The PDK used here is IHP SG13G2 with a modified .lib file: the timing, capacitance and power values were changed, while the .lef, .gds and wire RC files are unchanged. All results below are for the modified .lib, and differ from what the original PDK gives.

<file path="config.mk">
export PLATFORM = ihp-sg13g2
export DESIGN_NAME = counter_dnld
export DESIGN_NICKNAME = d
export VERILOG_FILES = /design/src/rtl/counter_pkg.sv /design/src/rtl/counter_dnld.sv
export SDC_FILE = /design/constraint.sdc
export NUM_CORES = 1
export LEC_CHECK = 0
export ABC_AREA = 1
export BUFFER_PORTS_ARGS = -buffer_cell sg13g2_buf_2
export CAP_MARGIN = 30
export CORE_AREA = 20 20 83 86
export DETAILED_ROUTE_END_ITERATION = 8
export DIE_AREA = 0 0 103 106
export LIB_FILES = /design/modified/sg13g2_stdcell_typ_1p20V_25C.lib
export PLACE_DENSITY = 0.7
export SETUP_SLACK_MARGIN = 0.15
export SLEW_MARGIN = 10
export SYNTH_ARGS = -nofsm -noshare
export SYNTH_HDL_FRONTEND = slang
export SYNTH_SLANG_ARGS = --single-unit
</file>
<file path="constraint.sdc">
create_clock -name clk -period 0.9 [get_ports clk]
set_input_delay 0.09 -clock clk [delete_from_list [all_inputs] [get_ports clk]]
set_output_delay 0.09 -clock clk [all_outputs]
set_load 0.02 [all_outputs]
</file>
<file path="src/rtl/counter_pkg.sv">
// rtl/counter_pkg.sv - shared state and step-mode definitions for the lab counters
package counter_pkg;

  typedef enum logic {
    IDLE = 1'b0,
    RUN  = 1'b1
  } cnt_state_t;

  localparam logic MODE_DEC  = 1'b0;
  localparam logic MODE_HALF = 1'b1;

endpackage

</file>
<file path="src/rtl/counter_dnld.sv">
// rtl/counter_dnld.sv - loadable down-counter/timer with terminal-count pulse and auto-reload
module counter_dnld
  import counter_pkg::*;
#(
  parameter int N = 5
) (
  input  logic         clk,
  input  logic         reset,
  input  logic         enable,
  input  logic         start,
  input  logic [N-1:0] load_value,
  input  logic         mode,
  input  logic         auto_reload,
  output logic [N-1:0] counter,
  output logic         busy,
  output logic         done
);

  localparam logic [N-1:0] ONE = {{(N-1){1'b0}}, 1'b1};

  cnt_state_t   state_q, state_d;
  logic [N-1:0] counter_q, counter_d;
  logic [N-1:0] reload_q, reload_d;
  logic         done_q, done_d;
  logic [N-1:0] step_val;

  always_ff @(posedge clk) begin
    if (reset) begin
      state_q   <= IDLE;
      counter_q <= '0;
      reload_q  <= '0;
      done_q    <= 1'b0;
    end else begin
      state_q   <= state_d;
      counter_q <= counter_d;
      reload_q  <= reload_d;
      done_q    <= done_d;
    end
  end

  // counter_q is never zero in RUN, so the decrement cannot wrap
  always_comb begin
    step_val  = (mode == MODE_HALF) ? (counter_q >> 1) : (counter_q - ONE);
    state_d   = state_q;
    counter_d = counter_q;
    reload_d  = reload_q;
    done_d    = 1'b0;
    case (state_q)
      IDLE: begin
        if (start) begin
          if (load_value != '0) begin
            counter_d = load_value;
            reload_d  = load_value;
            state_d   = RUN;
          end else begin
            counter_d = '0;
            done_d    = 1'b1;
          end
        end
      end
      RUN: begin
        if (start) begin
          counter_d = load_value;
          reload_d  = load_value;
          if (load_value == '0) begin
            state_d = IDLE;
            done_d  = 1'b1;
          end
        end else if (enable) begin
          if (step_val != '0) begin
            counter_d = step_val;
          end else if (auto_reload) begin
            counter_d = reload_q;
            done_d    = 1'b1;
          end else begin
            counter_d = '0;
            done_d    = 1'b1;
            state_d   = IDLE;
          end
        end
      end
      default: state_d = IDLE;
    endcase
  end

  always_comb begin
    counter = counter_q;
    busy    = (state_q == RUN);
    done    = done_q;
  end

endmodule

</file>
<file path="ihp-sg13g2_excerpts/config.mk">
# From ihp-sg13g2/config.mk (excerpt)
# The design's config.mk overrides what is set with ?=.
export DONT_USE_CELLS += \
sg13g2_lgcp_1 \
sg13g2_sighold \
sg13g2_slgcp_1 \
sg13g2_dfrbp_2
export MIN_ROUTING_LAYER    ?= Metal2
export MAX_ROUTING_LAYER    ?= Metal5
</file>
<file path="ihp-sg13g2_excerpts/tech.lef">
# From ihp-sg13g2/lef/sg13g2_tech.lef (excerpt)
LAYER Metal1
  TYPE ROUTING ;
  DIRECTION HORIZONTAL ;
  PITCH 0.42 ;
  WIDTH 0.16 ;
END Metal1
LAYER Metal2
  TYPE ROUTING ;
  DIRECTION VERTICAL ;
  PITCH 0.48 ;
  WIDTH 0.20 ;
END Metal2
LAYER Metal3
  TYPE ROUTING ;
  DIRECTION HORIZONTAL ;
  PITCH 0.42 ;
  WIDTH 0.20 ;
END Metal3
LAYER Metal4
  TYPE ROUTING ;
  DIRECTION VERTICAL ;
  PITCH 0.48 ;
  WIDTH 0.20 ;
END Metal4
LAYER Metal5
  TYPE ROUTING ;
  DIRECTION HORIZONTAL ;
  PITCH 0.42 ;
  WIDTH 0.20 ;
END Metal5
# From ihp-sg13g2/lef/sg13g2_stdcell.lef (excerpt)
SITE CoreSite
  CLASS CORE ;
  SIZE 0.48 BY 3.78 ;
END CoreSite
</file>
<file path="ihp-sg13g2_excerpts/setRC.tcl">
# From ihp-sg13g2/setRC.tcl (excerpt)
# Resistance in kohm and capacitance in pF, per um of wire. Final timing uses extracted values instead.
set_layer_rc -layer Metal2 -resistance 2.53519E-03 -capacitance 1.69121E-04
set_layer_rc -layer Metal3 -resistance 1.54329E-03 -capacitance 1.82832E-04
set_layer_rc -layer Metal4 -resistance 6.31424E-04 -capacitance 1.66454E-04
set_layer_rc -layer Metal5 -resistance 6.84051E-04 -capacitance 8.57431E-05
set_wire_rc -signal -resistance 2.07259E-03 -capacitance 1.73072E-04
set_wire_rc -clock -resistance 2.48603E-03 -capacitance 1.44812E-04
</file>
<file path="ihp-sg13g2_excerpts/modified/cells.lib">
/* modified .lib: these are not the original PDK's values */
/* An excerpt, not the whole library; the values are the modified ones that the flow read. It holds,
   for a selection of cell families, the type with the most instances after synthesis. It also
   covers part of the worst setup path after layout. Some of that path's arcs have their delay
   table, with only the index points near the path's slews and loads. The other tables are samples,
   cut to their first index points. Other cells, attributes and tables are omitted. */
/* /design/modified/sg13g2_stdcell_typ_1p20V_25C.lib (modified) */
library (sg13g2_stdcell_typ_1p20V_25C) {
  delay_model : table_lookup;
  capacitive_load_unit (1,pf);
  leakage_power_unit : "1pW";
  time_unit : "1ns";
  voltage_unit : "1V";
  input_threshold_pct_fall : 50;
  input_threshold_pct_rise : 50;
  nom_voltage : 1.2;
  output_threshold_pct_fall : 50;
  output_threshold_pct_rise : 50;
  slew_lower_threshold_pct_fall : 20;
  slew_lower_threshold_pct_rise : 20;
  slew_upper_threshold_pct_fall : 80;
  slew_upper_threshold_pct_rise : 80;
  power_lut_template (POWER_7x7ds1) {
    variable_1 : input_transition_time;
    variable_2 : total_output_net_capacitance;
  }
  lu_table_template (TIMING_DELAY_7x7ds1) {
    variable_1 : input_net_transition;
    variable_2 : total_output_net_capacitance;
  }
  power_lut_template (passive_POWER_7x1ds1) {
    variable_1 : input_transition_time;
  }
  cell (sg13g2_a21oi_1) {
    area : 9.072;
    cell_leakage_power : 56.0937;
    pin (Y) {
      direction : "output";
      function : "!((A1*A2)+B1)";
      timing () {
        related_pin : "A1";
        timing_sense : negative_unate;
        timing_type : combinational;
        cell_rise (TIMING_DELAY_7x7ds1) {
          index_1 ("0.0186, 0.0966, 0.174");
          index_2 ("0.001, 0.0234, 0.039");
          values ( \
            "0.0408119, 0.155472, 0.2338", \
            "0.0632036, 0.183711, 0.262409", \
            "0.0754608, 0.207453, 0.287152" \
          );
        }
      }
    }
    pin (A1) {
      direction : "input";
      capacitance : 0.00289336;
    }
    pin (A2) {
      direction : "input";
      capacitance : 0.00292751;
    }
    pin (B1) {
      direction : "input";
      capacitance : 0.00276316;
    }
  }
  cell (sg13g2_buf_2) {
    area : 9.072;
    pin (X) {
      direction : "output";
      function : "A";
      timing () {
        related_pin : "A";
        timing_sense : positive_unate;
        timing_type : combinational;
        cell_fall (TIMING_DELAY_7x7ds1) {
          index_1 ("0.0186, 0.0966");
          index_2 ("0.001, 0.0468, 0.078");
          values ( \
            "0.0610477, 0.122568, 0.157706", \
            "0.0973287, 0.160149, 0.195372" \
          );
        }
      }
    }
    pin (A) {
      direction : "input";
      capacitance : 0.00288119;
    }
  }
  cell (sg13g2_buf_4) {
    area : 14.5152;
    cell_leakage_power : 185.545;
    pin (X) {
      direction : "output";
      function : "A";
    }
    pin (A) {
      direction : "input";
      capacitance : 0.00407237;
    }
  }
  cell (sg13g2_dfrbpq_1) {
    area : 48.9888;
    cell_leakage_power : 270.573;
    pin (Q) {
      direction : "output";
      function : "IQ";
    }
    pin (CLK) {
      direction : "input";
      capacitance : 0.00337901;
      internal_power () {
        rise_power (passive_POWER_7x1ds1) {
          index_1 ("0.0186, 0.0966");
          values ( \
            "0.0149132, 0.0143917" \
          );
        }
      }
    }
    pin (D) {
      direction : "input";
      capacitance : 0.00173194;
    }
    pin (RESET_B) {
      direction : "input";
      capacitance : 0.00620573;
    }
    ff (IQ,IQN) {
      clear : "RESET_B'";
      clocked_on : "CLK";
      next_state : "D";
    }
  }
  cell (sg13g2_dfrbpq_2) {
    area : 50.8032;
    pin (Q) {
      direction : "output";
      function : "IQ";
      timing () {
        related_pin : "CLK";
        timing_sense : non_unate;
        timing_type : rising_edge;
        cell_fall (TIMING_DELAY_7x7ds1) {
          index_1 ("0.0186, 0.0966, 0.174");
          index_2 ("0.001, 0.0468");
          values ( \
            "0.186812, 0.256669", \
            "0.228898, 0.298675", \
            "0.257251, 0.327022" \
          );
        }
      }
    }
    pin (CLK) {
      direction : "input";
      capacitance : 0.00339045;
    }
    pin (D) {
      direction : "input";
      capacitance : 0.0017364;
    }
    pin (RESET_B) {
      direction : "input";
      capacitance : 0.00625948;
    }
    ff (IQ,IQN) {
      clear : "RESET_B'";
      clocked_on : "CLK";
      next_state : "D";
    }
  }
  cell (sg13g2_inv_1) {
    area : 5.4432;
    cell_leakage_power : 28.3514;
    pin (Y) {
      direction : "output";
      function : "!(A)";
      timing () {
        related_pin : "A";
        timing_sense : negative_unate;
        timing_type : combinational;
        cell_rise (TIMING_DELAY_7x7ds1) {
          index_1 ("0.0186, 0.0966");
          index_2 ("0.001, 0.0234, 0.039");
          values ( \
            "0.0146009, 0.0602768, 0.0909773", \
            "0.0282817, 0.0904391, 0.122363" \
          );
        }
      }
      internal_power () {
        related_pin : "A";
        rise_power (POWER_7x7ds1) {
          index_1 ("0.0186, 0.0966, 0.174");
          index_2 ("0.001, 0.0234, 0.039");
          values ( \
            "0.00167021, 0.00214778, 0.00214122", \
            "0.00166971, 0.00188194, 0.00196626", \
            "0.00187154, 0.00182067, 0.00187161" \
          );
        }
      }
    }
    pin (A) {
      direction : "input";
      capacitance : 0.00243733;
    }
  }
  cell (sg13g2_nand2_1) {
    area : 7.2576;
    cell_leakage_power : 56.0595;
    pin (Y) {
      direction : "output";
      function : "!(A*B)";
    }
    pin (A) {
      direction : "input";
      capacitance : 0.00334768;
    }
    pin (B) {
      direction : "input";
      capacitance : 0.00345462;
    }
  }
  cell (sg13g2_nand2_2) {
    area : 10.8864;
    pin (Y) {
      direction : "output";
      function : "!(A*B)";
      timing () {
        related_pin : "A";
        timing_sense : negative_unate;
        timing_type : combinational;
        cell_fall (TIMING_DELAY_7x7ds1) {
          index_1 ("0.0186, 0.0966");
          index_2 ("0.001, 0.0468, 0.078");
          values ( \
            "0.0260935, 0.120778, 0.183286", \
            "0.0457443, 0.159692, 0.22296" \
          );
        }
      }
    }
    pin (A) {
      direction : "input";
      capacitance : 0.00648628;
    }
    pin (B) {
      direction : "input";
      capacitance : 0.00662723;
    }
  }
  cell (sg13g2_nor2_1) {
    area : 7.2576;
    cell_leakage_power : 54.7295;
    pin (Y) {
      direction : "output";
      function : "!(A+B)";
      internal_power () {
        related_pin : "B";
        rise_power (POWER_7x7ds1) {
          index_1 ("0.0186, 0.0966, 0.174");
          index_2 ("0.001, 0.0234");
          values ( \
            "0.00392906, 0.00466396", \
            "0.00378234, 0.00421842", \
            "0.00405338, 0.00417952" \
          );
        }
      }
    }
    pin (A) {
      direction : "input";
      capacitance : 0.00279743;
    }
    pin (B) {
      direction : "input";
      capacitance : 0.00268554;
    }
  }
  cell (sg13g2_nor4_1) {
    area : 10.8864;
    pin (Y) {
      direction : "output";
      function : "!(A+B+C+D)";
      timing () {
        related_pin : "D";
        timing_sense : negative_unate;
        timing_type : combinational;
        cell_rise (TIMING_DELAY_7x7ds1) {
          index_1 ("0.0186, 0.0966");
          index_2 ("0.001, 0.0234, 0.039");
          values ( \
            "0.052749, 0.252106, 0.387828", \
            "0.0708479, 0.270958, 0.407315" \
          );
        }
      }
    }
    pin (A) {
      direction : "input";
      capacitance : 0.00274781;
    }
    pin (B) {
      direction : "input";
      capacitance : 0.00276276;
    }
    pin (C) {
      direction : "input";
      capacitance : 0.00273454;
    }
    pin (D) {
      direction : "input";
      capacitance : 0.00260598;
    }
  }
  cell (sg13g2_o21ai_1) {
    area : 9.072;
    cell_leakage_power : 44.324;
    pin (Y) {
      direction : "output";
      function : "!((A1+A2)*B1)";
      timing () {
        related_pin : "A1";
        timing_sense : negative_unate;
        timing_type : combinational;
        cell_rise (TIMING_DELAY_7x7ds1) {
          index_1 ("0.0186, 0.0966");
          index_2 ("0.001, 0.0234, 0.039");
          values ( \
            "0.0621626, 0.207973, 0.307815", \
            "0.0886739, 0.23811, 0.338215" \
          );
        }
      }
    }
    pin (A1) {
      direction : "input";
      capacitance : 0.00279839;
    }
    pin (A2) {
      direction : "input";
      capacitance : 0.0027727;
    }
    pin (B1) {
      direction : "input";
      capacitance : 0.00266399;
    }
  }
  cell (sg13g2_tiehi) {
    area : 7.2576;
    cell_leakage_power : 33.6783;
    pin (L_HI) {
      direction : "output";
      function : "1";
    }
  }
}
</file>
Results with the modified .lib:
* Cells and area after synthesis, for the excerpt's cell types
** Cells by type
- nor2_1 :: number 26, total area 188.7 sq um
- inv_1 :: number 18, total area 98.0 sq um
- dfrbpq_1 :: number 12, total area 587.9 sq um
- nand2_1 :: number 9, total area 65.3 sq um
- a21oi_1 :: number 8, total area 72.6 sq um
- nor4_1 :: number 5, total area 54.4 sq um
- nand2_2 :: number 2, total area 21.8 sq um
- buf_4 :: number 1, total area 14.5 sq um
- o21ai_1 :: number 1, total area 9.1 sq um
- tiehi :: number 1, total area 7.3 sq um
- other types (8) :: number 46, total area 475.4 sq um
- all cells :: number 129, total area 1594.9 sq um

* Slew, load and delay along the final worst setup path
Extracted parasitics: loads include the wires, and delays are computed at the effective capacitance, not at the whole load.
** Start of the path
- Kind :: flip-flop to flip-flop
- Clock arrival at the launching flip-flop :: 0.1798 ns
** Arc by arc
- dfrbpq_2 :: timing arc CLK to Q, edges rise to fall, wire delay to the input 0.0000 ns, slew at the input 0.0843 ns, output load 0.0172 pF, cell delay 0.2469 ns
- buf_2 :: timing arc A to X, edges fall to fall, wire delay to the input 0.0002 ns, slew at the input 0.0439 ns, output load 0.0140 pF, cell delay 0.0903 ns
- nor2_1 :: timing arc A to Y, edges fall to rise, wire delay to the input 0.0001 ns, slew at the input 0.0340 ns, output load 0.0033 pF, cell delay 0.0446 ns
- nor2_1 :: timing arc A to Y, edges rise to fall, wire delay to the input 0.0000 ns, slew at the input 0.0342 ns, output load 0.0089 pF, cell delay 0.0369 ns
- nor2_2 :: timing arc B to Y, edges fall to rise, wire delay to the input 0.0001 ns, slew at the input 0.0304 ns, output load 0.0074 pF, cell delay 0.0402 ns
- nand2_2 :: timing arc A to Y, edges rise to fall, wire delay to the input 0.0000 ns, slew at the input 0.0392 ns, output load 0.0231 pF, cell delay 0.0793 ns
- nor4_1 :: timing arc D to Y, edges fall to rise, wire delay to the input 0.0002 ns, slew at the input 0.0755 ns, output load 0.0054 pF, cell delay 0.1054 ns
- nor2b_1 :: timing arc A to Y, edges rise to fall, wire delay to the input 0.0001 ns, slew at the input 0.1128 ns, output load 0.0031 pF, cell delay 0.0392 ns
- nor2b_1 :: timing arc A to Y, edges fall to rise, wire delay to the input 0.0000 ns, slew at the input 0.0255 ns, output load 0.0043 pF, cell delay 0.0422 ns
- nor2b_1 :: timing arc A to Y, edges rise to fall, wire delay to the input 0.0000 ns, slew at the input 0.0397 ns, output load 0.0033 pF, cell delay 0.0248 ns
- nor2b_1 :: timing arc A to Y, edges fall to rise, wire delay to the input 0.0000 ns, slew at the input 0.0178 ns, output load 0.0031 pF, cell delay 0.0351 ns
** At the end point
- Arrival time :: 0.9654 ns
- Required time :: 0.9446 ns
- Slack :: -0.0209 ns

Results with the modified .lib:
==> results.md <==
* Status: complete, but fails checks
* Failing checks: setup timing
* Startpoint Class: flop
* Worst Hold Path EP: reload_q[2]$_SDFFE_PP0P_
* Per-cell routed wire length at roughly 18 um
* Post-route insts no fill at between 150 and 200
* Row count at 16
* Post-synthesis sequential area ratio at between 30% and 40%
* RR Endpoint: counter[0]$_SDFFE_PP0P_
* GRT Util Overall at roughly 4.1%
* Pwr Density at ~800 nW/um2
* Post-synth top area share at a little under two fifths
* Final Hold Viols at 0
* Delay of the slowest critical-path stage at roughly 250 ps
* Final RePlAce weighted congestion at 0.495
* Layout cell share with drive strength beyond 1 at approximately 29%
* CP max stage cell: dfrbpq_2
* Drt pass-1 iters at 4
* Cell Chain, Critical Path: buf_2 -> nor2_1 -> nor2_1 -> nor2_2 -> nand2_2 -> nor4_1 -> nor2b_1 -> nor2b_1 -> nor2b_1 -> nor2b_1
* Total power at 1.53 mW
* Via density at between 5 and 6
* Slew headroom at between 90 and 100%
* Core ar. at approximately 3800 um2
* CTS clk-pin slew, worst paths at around 80 ps
* Die Span X at 103 um
* DP HPWL at 2400 um
* Worst hold path class: in2reg
* Synth warnings at 1
* GRT Residual Overflow at 0
* Htree depth at 1
* Cts hold-fix bufs at 0
* CTS Root Cell: buf_2
* Netlist Area Pre-Place at approximately 1600 um2
* Post-route ant nets at 0
* Max-fanout violation count at 0
* Critical path origin: counter[2]$_SDFFE_PP0P_
* Max-cap viol count at 0
* Worst R2R Setup Slack at -20 ps
* # diodes at 0
* Synth area leaders: dfrbpq_1 (37%), nor2b_1 (12%), nor2_1 (12%)
* Chip Height at 106 um
* Post-Synthesis Mean Instance Area at approximately 12 um2
* Most used cell, CP: nor2b_1
* Setup CP Type: reg2reg
* Clock Sinks at 12
* Filler cell count at ~240
* Min-Delay Startpoint: reset
* Critical Path RT at approximately 940 ps
* Initial antenna violation count at 0
* Leakage dissipation at between 70 and 80 nW
* CTS tree: built
* Reg2Reg Depth at 10
* DR DRC count at 0
* Port buffer count at 17
* Final Critical Period at about 920 ps
* Cell count after placement at 158
* Worst-Skew Late Latency at about 180 ps
* Post-route worst setup slack at -20.9 ps
* Number of buffers created by CTS at 3
* Clock Skew at 12.6 ps
* Register bit total from synthesis at 12
* Fin. max-slew vios at 0
* Tightest Pin Transition at roughly 170 ps
* RSZ-0062 raised after global routing: true
* Largest net degree at the start of global routing at 9
* Final #Nets at between 150 and 200
* Dominant cell type by area after synthesis: dfrbpq_1
* Largest fanout on the critical path at 6
* N_taps at 0
* Cells after Synth at ~130
* Max Freq at 1.09 GHz
* Total wire length at around 2900 um
* Hold path depth at 2
* Tcrit/Tclk final at 102%
* Yosys cell types at 18
* Crit path DAT at 970 ps
* Initial Util at 42.3%
* Clk buf depth at 2
* # IOs at 18
* First-pass GRT wire length at 5030 um
* RR Startpoint: counter[2]$_SDFFE_PP0P_
* Final setup fails at 4
* Vias in the first global route at approximately 910
* Starting DRT DRC Count at 42
* Maximum vdd drop at ~6.5 mV
* CP endpoint kind: flop
* Die footprint at roughly 11,000 um2
* Synth-to-Final Area Change at 20.0%
* Vias at approximately 850
-- cells by family after synthesis --
kind of cell	count (synthesis)	synth area share (%)
DFF	12	36.9
other	1	0.455
and+or+nand+nor	84	47.8
AOI/OAI and AO/OA	11	6.94
buffers and inverters	21	7.96
-- cell usage after synthesis --
cell and count:
nor2b_2 1, inv_2 2, a21oi_1 8, nand2_2 2
buf_4 1, nor3_1 8, nor2_1 26, o21ai_1 1
dfrbpq_1 12, nor2b_1 21, nor4_1 5, nor3_2 5
tiehi 1, a21oi_2 2, inv_1 18, nor2_2 6
nand3_1 1, nand2_1 9
-- metal layers --
layer   wire (um)  part of all wire, %  up-vias  track usage, %
Metal5          0                    0        -               0
Metal4         37                  1.3        0               0
Metal3       1320                   46        9            6.78
Metal2       1530                   53      369            10.2
Metal1          -                    -      474               -
-- state kept, by name (all words and copies together), names as in the netlist --
signal / count
counter: 5
busy: 1
done: 1
reload_q: 5
-- cells in the final DEF (no fill, tap or decap), drive strengths merged --
| cell | Yosys | layout |
|---|---|---|
| tiehi | 1 | 12 |
| nand2 | 11 | 11 |
| o21ai | 1 | 1 |
| nor3 | 13 | 13 |
| nor4 | 5 | 5 |
| inv | 20 | 21 |
| dfrbpq | 12 | 12 |
| buf | 1 | 24 |
| nand3 | 1 | 1 |
| nor2b | 22 | 22 |
| a21oi | 10 | 10 |
| nor2 | 32 | 32 |
-- worst max-delay path: cells and delay by family (launching register included) --
kind	cells	cell delay, ps
buffers and inverters	1	90
DFF	1	250
and+or+nand+nor	9	450
-- how the worst max path moves through the flow --
stage	end	slack, ps	cells after the start
after floorplan	counter[3]$_SDFFE_PP0P_	70	10
after global placement	counter[0]$_SDFFE_PP0P_	30	9
after detailed placement	counter[3]$_SDFFE_PP0P_	-0.004	10
after CTS	busy$_SDFF_PP0_	-10	9
after global routing	counter[0]$_SDFFE_PP0P_	-100	11
final	counter[0]$_SDFFE_PP0P_	-20	10
-- metrics by stage --
step | hold WS (ps) | instance area, um2 | setup TNS [ps] | setup WS, ps | utilization [%]
2_1_floorplan | 142 | 1680 | 0 | 72.5 | -
3_3_place_gp | 258 | 1830 | 0 | 26.2 | 48.6
3_5_place_dp | 258 | 1830 | -0.00389 | -0.00389 | 48.6
4_1_cts | 57.0 | 1890 | -42.9 | -11.2 | 50.1
5_1_grt | 47.7 | 1910 | -554 | -99.9 | 50.7
6_report | 55.8 | 1910 | -45.3 | -20.9 | 50.7
-- final cells by class --
cell class	count	area [um2]	share of cell area, %
Multi-Input combinational cell	95	880	46.0
Sequential cell	12	595	31.1
Timing Repair Buffer	21	201	10.5
Inverter	20	118	6.16
Tie cell	12	87.1	4.55
Clock buffer	3	27.2	1.42
Clock inverter	1	5.44	0.284
-- power by group --
part           internal [mW]  switching (mW)  total, mW
registers               1.02          0.0188       1.04
clock network         0.0696           0.123      0.192
logic                  0.152           0.139      0.291
total                   1.24           0.280       1.53
-- repair_timing --
| action | 4_1_cts | 5_1_grt |
|---|---|---|
| setup endpoints to repair | 11 | 13 |
| endpoints found under the hold margin | 0 | 0 |
| pin swaps | 1 | 0 |
| gates resized for setup | 2 | 5 |
| setup buffers | 2 | 0 |
Note: power is estimated with default switching activity, not from simulation.
